--- src/rtl/ps2_command_parser.sv ---
// Line editor and command decoder for the PS/2 ASCII stream.
// It collects a line, publishes a snapshot on Enter, parses A/V/F/R commands and drives angle/velocity/fire.
module ps2_command_parser #(
  parameter int LINE_CHARS = 32,
  parameter int ANGLE_MAX  = 180,
  parameter int VEL_MAX    = 100,
  parameter int FIRE_HOLD  = 50000000
) (
  input  logic                    clock,
  input  logic                    resetn,
  input  logic [7:0]              char_in,
  input  logic                    char_valid,
  output logic [8*LINE_CHARS-1:0] line_content,
  output logic                    line_ready,
  output logic [31:0]             angle,
  output logic [31:0]             velocity,
  output logic                    fire,
  output logic                    sys_reset,
  output logic                    cmd_error
);
  localparam int CW = $clog2(LINE_CHARS + 1);
  localparam int IW = $clog2(LINE_CHARS);
  localparam int FW = $clog2(FIRE_HOLD + 1);
  localparam logic [CW-1:0] COUNT_FULL = CW'(LINE_CHARS);
  localparam logic [19:0]   ANGLE_LIM  = 20'(ANGLE_MAX);
  localparam logic [19:0]   VEL_LIM    = 20'(VEL_MAX);
  localparam logic [FW-1:0] FIRE_LOAD  = FW'(FIRE_HOLD);

  typedef enum logic [1:0] {COLLECT, PARSE, APPLY} state_e;
  typedef enum logic [2:0] {OP_NONE, OP_A, OP_V, OP_F, OP_R} op_e;
  typedef enum logic [1:0] {PH_SKIP, PH_DIGITS, PH_TRAIL} phase_e;

  state_e                     state_q, state_d;
  op_e                        op_q, op_d;
  phase_e                     phase_q, phase_d;
  logic [LINE_CHARS-1:0][7:0] text_q, text_d, line_q, line_d;
  logic [CW-1:0]              count_q, count_d, idx_q, idx_d;
  logic                       overflow_q, overflow_d, err_q, err_d;
  logic [15:0]                acc_q, acc_d, angle_q, angle_d, velocity_q, velocity_d;
  logic [FW-1:0]              fire_cnt_q, fire_cnt_d;
  logic                       fire_q, fire_d, line_ready_q, line_ready_d;
  logic                       sys_reset_q, sys_reset_d, cmd_error_q, cmd_error_d;

  logic [7:0]  scan_ch;
  logic        is_digit, is_space;
  logic [19:0] acc_ext, lim;

  always_comb begin
    scan_ch  = text_q[idx_q[IW-1:0]];
    is_digit = (scan_ch >= 8'h30) && (scan_ch <= 8'h39);
    is_space = (scan_ch == 8'h20);
    lim      = (op_q == OP_A) ? ANGLE_LIM : VEL_LIM;
    acc_ext  = 20'(acc_q) * 20'd10 + 20'(scan_ch[3:0]);

    // NOTE: every signal gets a default before the case so no path leaves it unassigned (no latches).
    state_d      = state_q;
    op_d         = op_q;
    phase_d      = phase_q;
    text_d       = text_q;
    line_d       = line_q;
    count_d      = count_q;
    idx_d        = idx_q;
    overflow_d   = overflow_q;
    err_d        = err_q;
    acc_d        = acc_q;
    angle_d      = angle_q;
    velocity_d   = velocity_q;
    line_ready_d = 1'b0;
    sys_reset_d  = 1'b0;
    cmd_error_d  = 1'b0;
    fire_cnt_d   = (fire_cnt_q != '0) ? fire_cnt_q - FW'(1) : fire_cnt_q;

    case (state_q)
      COLLECT: begin
        if (char_valid) begin
          if (char_in == 8'h0D) begin
            state_d = PARSE;
            idx_d   = '0;
            op_d    = OP_NONE;
            phase_d = PH_SKIP;
            acc_d   = '0;
            err_d   = overflow_q;
          end else if (char_in == 8'h08) begin
            if (count_q != '0) begin
              text_d[IW'(count_q - CW'(1))] = 8'h00;
              count_d = count_q - CW'(1);
            end
          end else if ((char_in >= 8'h20) && (char_in <= 8'h7E)) begin
            if (count_q < COUNT_FULL) begin
              text_d[count_q[IW-1:0]] = char_in;
              count_d = count_q + CW'(1);
            end else begin
              overflow_d = 1'b1;
            end
          end
        end
      end

      PARSE: begin
        // The first PARSE cycle publishes the snapshot, whatever the line length.
        if (idx_q == '0) begin
          line_ready_d = 1'b1;
          line_d       = text_q;
        end
        if (idx_q == count_q) begin
          state_d = APPLY;
          if (((op_q == OP_A) || (op_q == OP_V)) && (phase_q == PH_SKIP)) err_d = 1'b1;
        end else begin
          idx_d = idx_q + CW'(1);
          if (idx_q == '0) begin
            case (scan_ch)
              8'h41, 8'h61: begin op_d = OP_A; phase_d = PH_SKIP;  end
              8'h56, 8'h76: begin op_d = OP_V; phase_d = PH_SKIP;  end
              8'h46, 8'h66: begin op_d = OP_F; phase_d = PH_TRAIL; end
              8'h52, 8'h72: begin op_d = OP_R; phase_d = PH_TRAIL; end
              default:      err_d = 1'b1;
            endcase
          end else begin
            case (phase_q)
              PH_SKIP, PH_DIGITS: begin
                if (is_digit) begin
                  phase_d = PH_DIGITS;
                  acc_d   = acc_ext[15:0];
                  if (acc_ext > lim) err_d = 1'b1;
                end else if (is_space) begin
                  if (phase_q == PH_DIGITS) phase_d = PH_TRAIL;
                end else begin
                  err_d = 1'b1;
                end
              end
              default: if (!is_space) err_d = 1'b1;
            endcase
          end
        end
      end

      APPLY: begin
        if (count_q != '0) begin
          if (err_q) begin
            cmd_error_d = 1'b1;
          end else begin
            case (op_q)
              OP_A:    angle_d    = acc_q;
              OP_V:    velocity_d = acc_q;
              OP_F:    if (!fire_q) fire_cnt_d = FIRE_LOAD;
              OP_R:    sys_reset_d = 1'b1;
              default: ;
            endcase
          end
        end
        text_d     = '0;
        count_d    = '0;
        overflow_d = 1'b0;
        state_d    = COLLECT;
      end

      default: state_d = COLLECT;
    endcase

    fire_d = (fire_cnt_d != '0);
  end

  // NOTE: state uses non-blocking assignments; the line buffer is reset too because its zero fill is visible in the snapshot.
  always_ff @(posedge clock or negedge resetn) begin
    if (!resetn) begin
      state_q      <= COLLECT;
      op_q         <= OP_NONE;
      phase_q      <= PH_SKIP;
      text_q       <= '0;
      line_q       <= '0;
      count_q      <= '0;
      idx_q        <= '0;
      overflow_q   <= 1'b0;
      err_q        <= 1'b0;
      acc_q        <= '0;
      angle_q      <= '0;
      velocity_q   <= '0;
      fire_cnt_q   <= '0;
      fire_q       <= 1'b0;
      line_ready_q <= 1'b0;
      sys_reset_q  <= 1'b0;
      cmd_error_q  <= 1'b0;
    end else begin
      state_q      <= state_d;
      op_q         <= op_d;
      phase_q      <= phase_d;
      text_q       <= text_d;
      line_q       <= line_d;
      count_q      <= count_d;
      idx_q        <= idx_d;
      overflow_q   <= overflow_d;
      err_q        <= err_d;
      acc_q        <= acc_d;
      angle_q      <= angle_d;
      velocity_q   <= velocity_d;
      fire_cnt_q   <= fire_cnt_d;
      fire_q       <= fire_d;
      line_ready_q <= line_ready_d;
      sys_reset_q  <= sys_reset_d;
      cmd_error_q  <= cmd_error_d;
    end
  end

  assign line_content = line_q;
  assign line_ready   = line_ready_q;
  assign angle        = 32'(angle_q);
  assign velocity     = 32'(velocity_q);
  assign fire         = fire_q;
  assign sys_reset    = sys_reset_q;
  assign cmd_error    = cmd_error_q;
endmodule

--- config.mk ---
export PLATFORM = ihp-sg13g2
export DESIGN_NAME = ps2_command_parser
export DESIGN_NICKNAME = d
export VERILOG_FILES = /design/src/rtl/ps2_command_parser.sv
export SDC_FILE = /design/constraint.sdc
export NUM_CORES = 1
export LEC_CHECK = 0
export CORE_MARGIN = 20
export CORE_UTILIZATION = 50
export CTS_CLUSTER_DIAMETER = 80
export DETAILED_ROUTE_END_ITERATION = 6
export DONT_BUFFER_PORTS = 1
export PLACE_DENSITY = 0.71
export REMOVE_ABC_BUFFERS = 1
export SETUP_SLACK_MARGIN = 0.3
export SYNTH_ARGS = -nofsm -noshare
export SYNTH_HDL_FRONTEND = slang
export SYNTH_SLANG_ARGS = --single-unit
--- constraint.sdc ---
create_clock -name clock -period 2.4 [get_ports clock]
set_clock_uncertainty 0.2 [all_clocks]
set_input_delay 0.36 -clock clock [delete_from_list [all_inputs] [get_ports clock]]
set_output_delay 0.36 -clock clock [all_outputs]
set_load 0.02 [all_outputs]
After elaboration in Yosys (flattened, before gate mapping) --
Index checks and enable logic that the tools add are counted. W data, S select, Z words.
Word-level totals: bits in latches 0, bits in writable memories 0, register bits after elaboration 611, output and inout port bits 324, memory bits (read-only) 0, memories kept 0, bits of input ports 11
Operators by class: eq/ne operators 42, $add $sub $neg 5, reduce and logical (&&, ||, !) cells 33, order comparisons 11, shift-type cells 0, div/mod/pow operators 0, bitwise gates (word level) 3, $mul 1, multiplexer cells 85
Operators by type and width (count):
- $mux W256 | 6
- $pmux W256 S2 | 1
- $and A256 B256 Y256 | 1
- $bwmux W256 | 1
- $not A256 Y256 | 1
- $mux W26 | 6
- $mux W16 | 6
- $demux W8 S5 | 2
- $eq A8 B7 Y1 const B | 8
- $mux W6 | 9
- $reduce_bool A26 Y1 | 2
- $bmux W8 S5 | 1
- $mux W8 | 4
- $pmux W16 S2 | 1
- $sub A26 B1 Y26 const B | 1
- $mux W1 | 24
- $ne A2 B2 Y1 const B | 12
- $pmux W6 S2 | 2
- $reduce_and A6 Y1 | 4
- $mux W2 | 11
- $add A20 B4 Y20 | 1
- $gt A20 B8 Y1 | 1
- $mul A16 B3 Y19 const B | 1
- $lt A5 B6 Y1 const B | 3
- other kinds (39) | 71

Longest topological paths before layout --
Gate-level depths: netlist (run 1).
depth after elaboration 12, depth in mapped cells 15, depth with buffers taken out 11

Worst setup path after synthesis (run 1) --
Ideal clock, no wire load.
path type reg2reg, start register idx_q[0], end register err_q, setup slack 0.196 ns, path buffers 4, data arrival time 1.878 ns, cell stages (with the launch flop) 15, cells stage by stage dfrbpq_1 buf_8 buf_4 mux4_1 a221oi_1 a221oi_1 buf_2 o21ai_1 nand3_1 nor3_2 nand2_1 buf_4 or4_1 nor4_1 a21oi_1
Between the ends: longest elaborated chain between the ends 9, elaborated cells between the ends (all ways) 29
RTL lines:
- start, declared | RTL line 37 | logic [CW-1:0] count_q, count_d, idx_q, idx_d;
- start signal, assigned | RTL line 190 | idx_q <= idx_d;
- parallel branches: the longest is 9 deep, another holds $add A20 B4 Y20
- end signal, assigned | RTL line 192 | err_q <= err_d;
- end, declared | RTL line 38 | logic overflow_q, overflow_d, err_q, err_d;
Parallel ways; which one is timed is not known. The select of a mux whose other input is x is not followed. A chain may end at the register's enable or synchronous reset.

Final worst setup path (run 1) --
Ends and elaborated chain as after synthesis.

==> results of run 1 <==
==> per-layer routing <==
metal	vias to the layer above	wire length, um
Metal1	10500	-
Metal2	10900	63300
Metal3	986	56700
Metal4	18	6930
Metal5	-	194
==> cell usage after synthesis, types with 12 or more instances <==
cell        n
mux4_1     48
xor2_1     29
nor2b_1    33
nor2_1    218
a221oi_1   16
o21ai_1   263
xnor2_1    36
inv_1      38
dfrbpq_1  611
nor3_1     23
a22oi_1    46
a21oi_1   261
a21o_1     18
buf_1     227
buf_4      13
nand2b_1   26
and2_1     69
nand3_1    33
mux2_1    342
buf_2      72
nand2_1   261
buf_8      15
nor4_1     12
==> flip-flops by register name (all words and copies together), names as in the netlist <==
register,count
overflow_q,1
sys_reset,1
count_q,6
err_q,1
fire,1
angle_q,16
state_q,2
phase_q,2
line_content,256
velocity_q,16
fire_cnt_q,26
idx_q,6
acc_q,16
text_q,256
cmd_error,1
line_ready,1
op_q,3
==> cell type report <==
cell class              count  area [um^2]
fillers                  5214        46300
flip-flops and latches    611        29900
multi-input cells        1795        21000
clock buffers              98         4450
repair buffers            431         4310
tie cells                  32          232
inverters                  38          207
clock inverters             6         36.3
==> repair_timing <==
item,in CTS,in global routing
gates cloned,0,1
endpoints found under the hold margin,7,1
setup buffers,32,28
gates resized for setup,56,68
pin swaps,24,32
setup endpoints to repair,262,641
hold buffers,7,1
==> cells by family (layout without fill, tap and decap cells) <==
family / after synthesis / in the layout / synth area share [%]
xor+xnor: 65 / 65 / 1.76
simple gates: 735 / 735 / 11.2
buf+inv: 365 / 573 / 5.68
mux: 390 / 390 / 15.0
compound gates: 605 / 605 / 10.7
other cells: 1 / 32 / 0.0135
flops: 611 / 611 / 55.7
==> worst max-delay path: cells and delay by family (launching register included) <==
kind / cells / cell delay [ns]
flops: 1 / 0.21
buf+inv: 6 / 0.62
simple gates: 4 / 0.57
mux: 1 / 0.25
compound gates: 5 / 0.55
==> metrics by stage <==
stage	TNS (ns)	setup slack, ns	cells
5_1_grt	-2.77	-0.216	3011
2_1_floorplan	-3058.50	-8.61	2476
4_1_cts	-0.0310	-0.0310	2980
3_3_place_gp	-0.344	-0.0835	2836
6_report	-0.553	-0.141	3011
3_5_place_dp	-1.41	-0.155	2837
==> cells in the final DEF (no fill, tap or decap), drive strengths merged, types with 37 or more instances in the layout <==
cell type,netlist,layout
nor2,219,219
mux4,48,48
dfrbpq,611,611
and2,69,69
a21oi,262,262
buf,327,521
a22oi,46,46
mux2,342,342
nor2b,37,37
o21ai,263,263
inv,38,44
nand2,262,262
==> power groups by stage <==
stage	registers (mW)	clock network (mW)	logic, mW
floorplan	15.7	0	3.20
global placement	15.8	0	4.66
detailed placement	15.8	0	4.82
CTS	15.7	8.98	5.15
global route	15.8	9.34	5.91
finish	15.7	8.98	5.52
==> how the worst max path moves through the flow <==
| stage | slack (ns) | endpoint | start | cells past startpoint |
|---|---|---|---|---|
| final | -0.14 | err_q | idx_q[0] | 16 |
| after global placement | -0.08 | acc_q[15] | idx_q[1] | 12 |
| after detailed placement | -0.15 | err_q | idx_q[0] | 13 |
| after CTS | -0.03 | err_q | idx_q[0] | 16 |
| after global routing | -0.22 | err_q | idx_q[0] | 17 |
| after floorplan | -8.61 | err_q | idx_q[2] | 7 |
==> metrics.txt, run 1 <==
first-pass GRT wire length=between 150000 and 200000 um; Final Critical Period=2.54 ns; initial drt markers=between 1500 and 2000; clock-pin slew on the worst setup and hold paths=~0.030 ns; Synth area leader=dfrbpq_1; post-synthesis register bit count=611; Worst-Margin Slew=0.671 ns; Min Hold Slack=-0.0165 ns; count of pins over their slew limit=0; depth of the worst register-to-register path=16; grt ovf=0; via count=22400; GRT Metal4 Usage=less than 1%; worst ir drop on vdd=7.04 mV; DR vias/cell=~7.4; most used routing layer=Metal2; Max-cap violations=0; Crit path required time=2.42 ns; Root Buffer=buf_16; Final Hold Vio Count=3; Hold Path Class=in2async; vias in the first global route=about 22000; Internal=23.5 mW; Die Wd=368 um; largest net degree at the start of global routing=612; # port buffers=0; initial core utilization=50.5%; final worst slack=-0.141 ns; Leak=3360 nW; Cell Chain, Critical Path=buf_16 -> buf_8 -> mux4_1 -> a221oi_1 -> buf_2 -> a221oi_1 -> buf_8 -> buf_2 -> a22oi_1 -> nand2b_1 -> buf_1 -> a21oi_1 -> nor4_2 -> nor3_2 -> or3_1 -> a21oi_2; Antenna Cells=0; Remaining DRCs=0; DR WL/cell=42.2 um; post-placement cell area=0.0544 mm^2; Max Fclk=394 MHz; Yosys top cell area share=55.7%; reg2reg setup slack=-0.14 ns; Psw=~6.7 mW; net switching fraction of the power=22.3%; clock sinks=611; H-tree levels=4; Die Y=between 300 and 400 um; synthesized area per cell=19.4 um^2; CP max stage delay=0.25 ns; Reg2Reg Launch Point=idx_q[0]; Metal2 usage=between 20% and 30%; Post-Syn Area=0.0537 mm^2; hpwl dp=95700 um; Total Routed Length=127000 um; fin nets=3015; endpoints failing setup=12; Metal3 GRT Util=between 10% and 20%; endpoint of the worst register-to-register path=err_q; Routed Antenna Nets=0; Die ar.=approximately 0.14 mm^2; routability cong.=0.571; floorplan row count=86; slowest CP cell=mux4_1; synth warn=1; Worst setup EP type=flop; count of cell types in the netlist=39; Clock Power Share=29.7%; Area Overhead vs Synth=11.9%; worst setup path category=reg2reg; Max-slew headroom=roughly three quarters; Synth area leaders=dfrbpq_1 (56%), mux2_1 (12%), o21ai_1 (4.4%); design area=0.0601 mm^2; share of cells above drive strength 1=between 10 and 15%; CTS tree=built; total chip power=30.2 mW; DRT Pass-1 Iters=5; unrepaired setup endpoints after global routing=yes; all-layer global routing usage=roughly an eighth; initial antenna violation count=0; Seq/Total Area, Yosys=a little under three fifths; worst-path fanout max=7; cells after synthesis=2772; Power Density=502 mW/mm^2; Clock Latency Late Sink=0.35 ns; Tapcells=0; Layout Utilization=between 50 and 60%; fin crit share=106%; pins over their fanout limit=3; Setup crit start kind=flop; core box area=roughly 0.11 mm^2; Seq pwr share=approximately half; ys flop type=dfrbpq_1; Longest Clk Path Bufs=3; # IOs=between 300 and 400; TritonCTS Buffers=95; failing checks=negative hold slack, max-fanout violations, negative setup slack; Worst Path Arrival=2.56 ns; combinational share of power=18.3%; outcome=complete, but fails checks
Power figures use the tool's default switching activity.
==> run 2: changes to the inputs <==
CORE_ASPECT_RATIO = 0.5   (was not set)
==> metrics.txt, run 2 (synthesis results as in run 1) <==
# port buffers=0; most used routing layer=Metal2; floorplan row count=60; Metal3 GRT Util=between 10% and 20%; via count=22400; clock sinks=~610; worst-path fanout max=8; design area=between 0.06 and 0.07 mm^2; DR WL/cell=40.0 um; Min Hold Slack=0.0664 ns; Tapcells=0; hpwl dp=94700 um; Worst setup EP type=flop; worst ir drop on vdd=10.8 mV; unrepaired setup endpoints after global routing=yes; # IOs=approximately 340; Hold Path Class=in2reg; Final Critical Period=around 2.6 ns; Area Overhead vs Synth=13.5%; initial drt markers=1557; GRT Metal4 Usage=0.533%; Leak=3220 nW; clock-pin slew on the worst setup and hold paths=0.03 ns; Longest Clk Path Bufs=3; share of cells above drive strength 1=10.2%; Layout Utilization=58.0%; first-pass GRT wire length=180000 um; Max-slew headroom=81.6%; all-layer global routing usage=11.4%; TritonCTS Buffers=94; Antenna Cells=0; endpoints failing setup=22; most common cell after layout, fill and taps aside=dfrbpq_1; fin nets=about 3100; Setup crit start kind=flop; CTS tree=built; Hold Path Stages=4; Power Density=between 400 and 500 mW/mm^2; Setup TNS=-1.78 ns; DRT Pass-1 Iters=5; Worst-Margin Slew=0.461 ns; outcome=complete, but fails checks; slowest CP cell=a221oi_1; Die ar.=0.137 mm^2; initial antenna violation count=0; H-tree levels=4; failing checks=max-fanout violations, negative setup slack; worst setup path category=reg2reg; DR vias/cell=7.20; depth of the worst register-to-register path=14; final worst slack=-0.191 ns; Worst Path Arrival=2.59 ns; Total Routed Length=about 120000 um; Max-cap violations=0; Die Wd=between 500 and 600 um; core box area=between 0.1 and 0.15 mm^2; Most Frequent Cell on Critical Path=a221oi_1; most frequent cells in the layout=dfrbpq_1 (604), buf_1 (377), mux2_1 (340), o21ai_1 (263), a21oi_1 (256); routability cong.=just under 0.5; Crit path required time=approximately 2.4 ns; CP max stage delay=0.34 ns; Die Y=around 270 um; largest net degree at the start of global routing=49; Final Hold Vio Count=0; Remaining DRCs=0; Routed Antenna Nets=0; pins over their fanout limit=1; post-placement cell area=around 0.055 mm^2; Clock Latency Late Sink=0.33 ns; initial core utilization=around half; vias in the first global route=22300; Metal2 usage=28.5%; Cell Chain, Critical Path=buf_16 -> buf_16 -> mux4_1 -> a221oi_1 -> a221oi_1 -> buf_8 -> a22oi_1 -> nand3_1 -> buf_1 -> a221oi_1 -> xnor2_1 -> a221oi_1 -> or3_1 -> a21oi_2; grt ovf=0; fin crit share=108%; Max Fclk=between 300 and 400 MHz; count of pins over their slew limit=0; Root Buffer=buf_16
-- run 2: cell type report --
cell class,count,area [um^2]
multi-input cells,1795,21000
fillers,5108,44100
repair buffers,538,5180
flip-flops and latches,611,29900
clock inverters,1,7.26
clock buffers,98,4420
inverters,38,207
tie cells,32,232
-- run 2: routing by layer --
metal | vias to the layer above | routed length, um | part of all wire, %
Metal2 | 10800 | 65600 | 53
Metal1 | 10800 | - | -
Metal4 | 16 | 6130 | 4.9
Metal5 | - | 154 | 0.12
Metal3 | 808 | 52600 | 42
-- run 2: timing repair --
item | 4_1_cts | 5_1_grt
hold buffers | 9 | 0
endpoints found under the hold margin | 56 | 0
pin swaps | 19 | 37
gates resized for setup | 57 | 57
gates cloned | 0 | 0
setup buffers | 27 | 24
setup endpoints to repair | 401 | 459
-- run 2: report_power, final --
group | switching, mW | internal (mW)
sequential | 0.739 | 14.9
clock | 3.07 | 5.90
combinational | 2.88 | 2.51
-- run 2: path summary, 6_finish.rpt --
kind | slack [ns] | startpoint | endpoint
min in group asynchronous | 0.35 | resetn | velocity_q[15]
worst min-delay path | 0.07 | char_in[3] | text_q[251]
max in group asynchronous | 0.61 | resetn | velocity_q[7]
worst max register to register | -0.19 | idx_q[0] | err_q
worst min register to register | 0.10 | text_q[129] | text_q[129]
worst max-delay path | -0.19 | idx_q[0] | err_q
-- run 2: critical path: cells and delay by family, from the launching register on --
family,cells,cell delay (ns)
AOI/OAI and AO/OA,6,0.92
xor gates and xnor gates,1,0.13
buffers and inverters,4,0.40
DFF,1,0.21
muxes,1,0.27
and+or+nand+nor,2,0.31
-- run 2: stage by stage --
stage	power [mW]	instances	setup WS (ns)
floorplan	18.9	2476	-8.61
global placement	20.5	2946	-0.127
detailed placement	20.6	2947	-0.192
CTS	29.7	3082	-0.0914
global route	30.8	3113	-0.315
finish	30.0	3113	-0.191
==> run 3: changes to the inputs <==
RECOVER_POWER = 50   (was not set)
==> metrics.txt, run 3 (synthesis results as in run 1) <==
outcome=complete, but fails checks; failing checks=max-fanout violations, negative setup slack; first-pass GRT wire length=~180000 um; slowest CP cell=a221oi_1; Power Density=493 mW/mm^2; fill cell count=5112; Top Layer Used=Metal5; worst setup path category=reg2reg; largest net degree at the start of global routing=49; count of pins over their slew limit=0; Antenna Cells=0; Worst-Margin Slew=0.500 ns; Die Y=272 um; fin nets=3121; DR vias/cell=7.20; Worst setup EP type=flop; unrepaired setup endpoints after global routing=yes; share of cells above drive strength 1=10.1%; design area=0.0609 mm^2; core box area=0.105 mm^2; Cell Chain, Critical Path=buf_16 -> buf_16 -> mux4_1 -> a221oi_1 -> a221oi_1 -> buf_8 -> a22oi_1 -> nand3_1 -> buf_1 -> a221oi_1 -> xnor2_1 -> a221oi_1 -> or3_1 -> a21oi_2; clock-pin slew on the worst setup and hold paths=around 0.030 ns; vias in the first global route=roughly 22000; Most Frequent Cell on Critical Path=a221oi_1; Metal3 wire len=52700 um; initial drt markers=1536; H-tree levels=4; most common cell after layout, fill and taps aside=dfrbpq_1; CTS tree=built; Tapcells=0; # port buffers=0; Final Critical Period=between 2 and 3 ns; hpwl dp=94700 um; Area Overhead vs Synth=13.4%; grt ovf=0; floorplan row count=60; worst-path fanout max=8; Longest Clk Path Bufs=3; pins over their fanout limit=1; Remaining DRCs=0; fin crit share=108%; Root Buffer=buf_16; most frequent cells in the layout=dfrbpq_1 (604), buf_1 (380), mux2_1 (340), o21ai_1 (263), a21oi_1 (256); Setup crit start kind=flop; worst ir drop on vdd=10.8 mV; routability cong.=0.494; Routed Antenna Nets=0; Min Hold Slack=0.0639 ns; Leak=3220 nW; Max Fclk=387 MHz; Crit path required time=2.40 ns; clock sinks=611; Die ar.=0.137 mm^2; Final Hold Vio Count=0; WL Metal2=65600 um; total chip power=30.0 mW; all-layer global routing usage=11.4%; Hold Path Class=in2reg; Clock Latency Late Sink=around 0.33 ns; top cell family by delay on the critical path=compound AO/OA/AOI/OAI gates; Max-cap violations=0; Buf+Inv Stages, Crit Path=4; multi-input logic area=0.0210 mm^2; Total Routed Length=124000 um; TritonCTS Buffers=94; WL Metal4=5980 um; final worst slack=-0.181 ns; initial core utilization=about half; Setup TNS=-1.87 ns; Worst Path Arrival=2.58 ns; post-placement cell area=between 0.05 and 0.06 mm^2; CP max stage delay=0.34 ns; initial antenna violation count=1; Max-slew headroom=80.0%; via count=22400; FF+latch area=0.0299 mm^2; DR WL/cell=40.0 um; DRT Pass-1 Iters=5; endpoints failing setup=22; Die Wd=504 um; # IOs=335; Place WS=-0.192 ns
[run 3: cell types whose count changed in the layout (fill, tap and decap cells not counted)]
cell / delta
buf_1: +3
buf_2: -2
buf_8: -1
nor2_1: +1
nor2_2: -1
[run 3: power breakdown]
part	internal, mW	switching [mW]
clock network	5.90	3.08
logic	2.51	2.88
registers	14.9	0.739
total	23.3	6.70
[run 3: final cells by class]
cell class,instances,share of cell area [%]
inverters,38,0.339
clock buffers,98,7.26
flip-flops and latches,611,49.1
clock inverters,1,0.0119
multi-input cells,1795,34.4
tie cells,32,0.381
repair buffers,538,8.47
[run 3: layer usage]
metal | GRT usage (%) | vias up
Metal1 | - | 10700
Metal2 | 28.5 | 10800
Metal3 | 17.5 | 827
Metal4 | 0.533 | 29
Metal5 | 0 | -
[run 3: through the flow]
stage / cells / util (%)
final: 3113 / 58.0
after global routing: 3113 / 58.0
after CTS: 3082 / 57.4
after detailed placement: 2947 / 52.6
after global placement: 2946 / 52.6
after floorplan: 2476 / -
[run 3: timing repair]
| item | 4_1_cts | 5_1_grt |
|---|---|---|
| hold buffers | 9 | 0 |
| hold endpoints to repair | 56 | 0 |
| pin swaps | 19 | 37 |
| resized for setup | 57 | 57 |
| setup buffers | 27 | 24 |
| setup endpoints to repair | 401 | 459 |
[run 3: worst min-delay path, stage by stage]
cell	delay [ns]
inv_1	0.04
nor2_1	0.05
a22oi_1	0.06
inv_1	0.04
[run 3: path summary, 6_finish.rpt]
check	startpoint	endpoint	slack, ns	cells after the start
setup / recovery	idx_q[0]	err_q	-0.18	14
hold / removal	char_in[3]	text_q[251]	0.06	4
setup reg to reg	idx_q[0]	err_q	-0.18	14
hold reg to reg	text_q[129]	text_q[129]	0.10	2
max in group asynchronous	resetn	velocity_q[7]	0.61	5
min in group asynchronous	resetn	velocity_q[15]	0.35	1
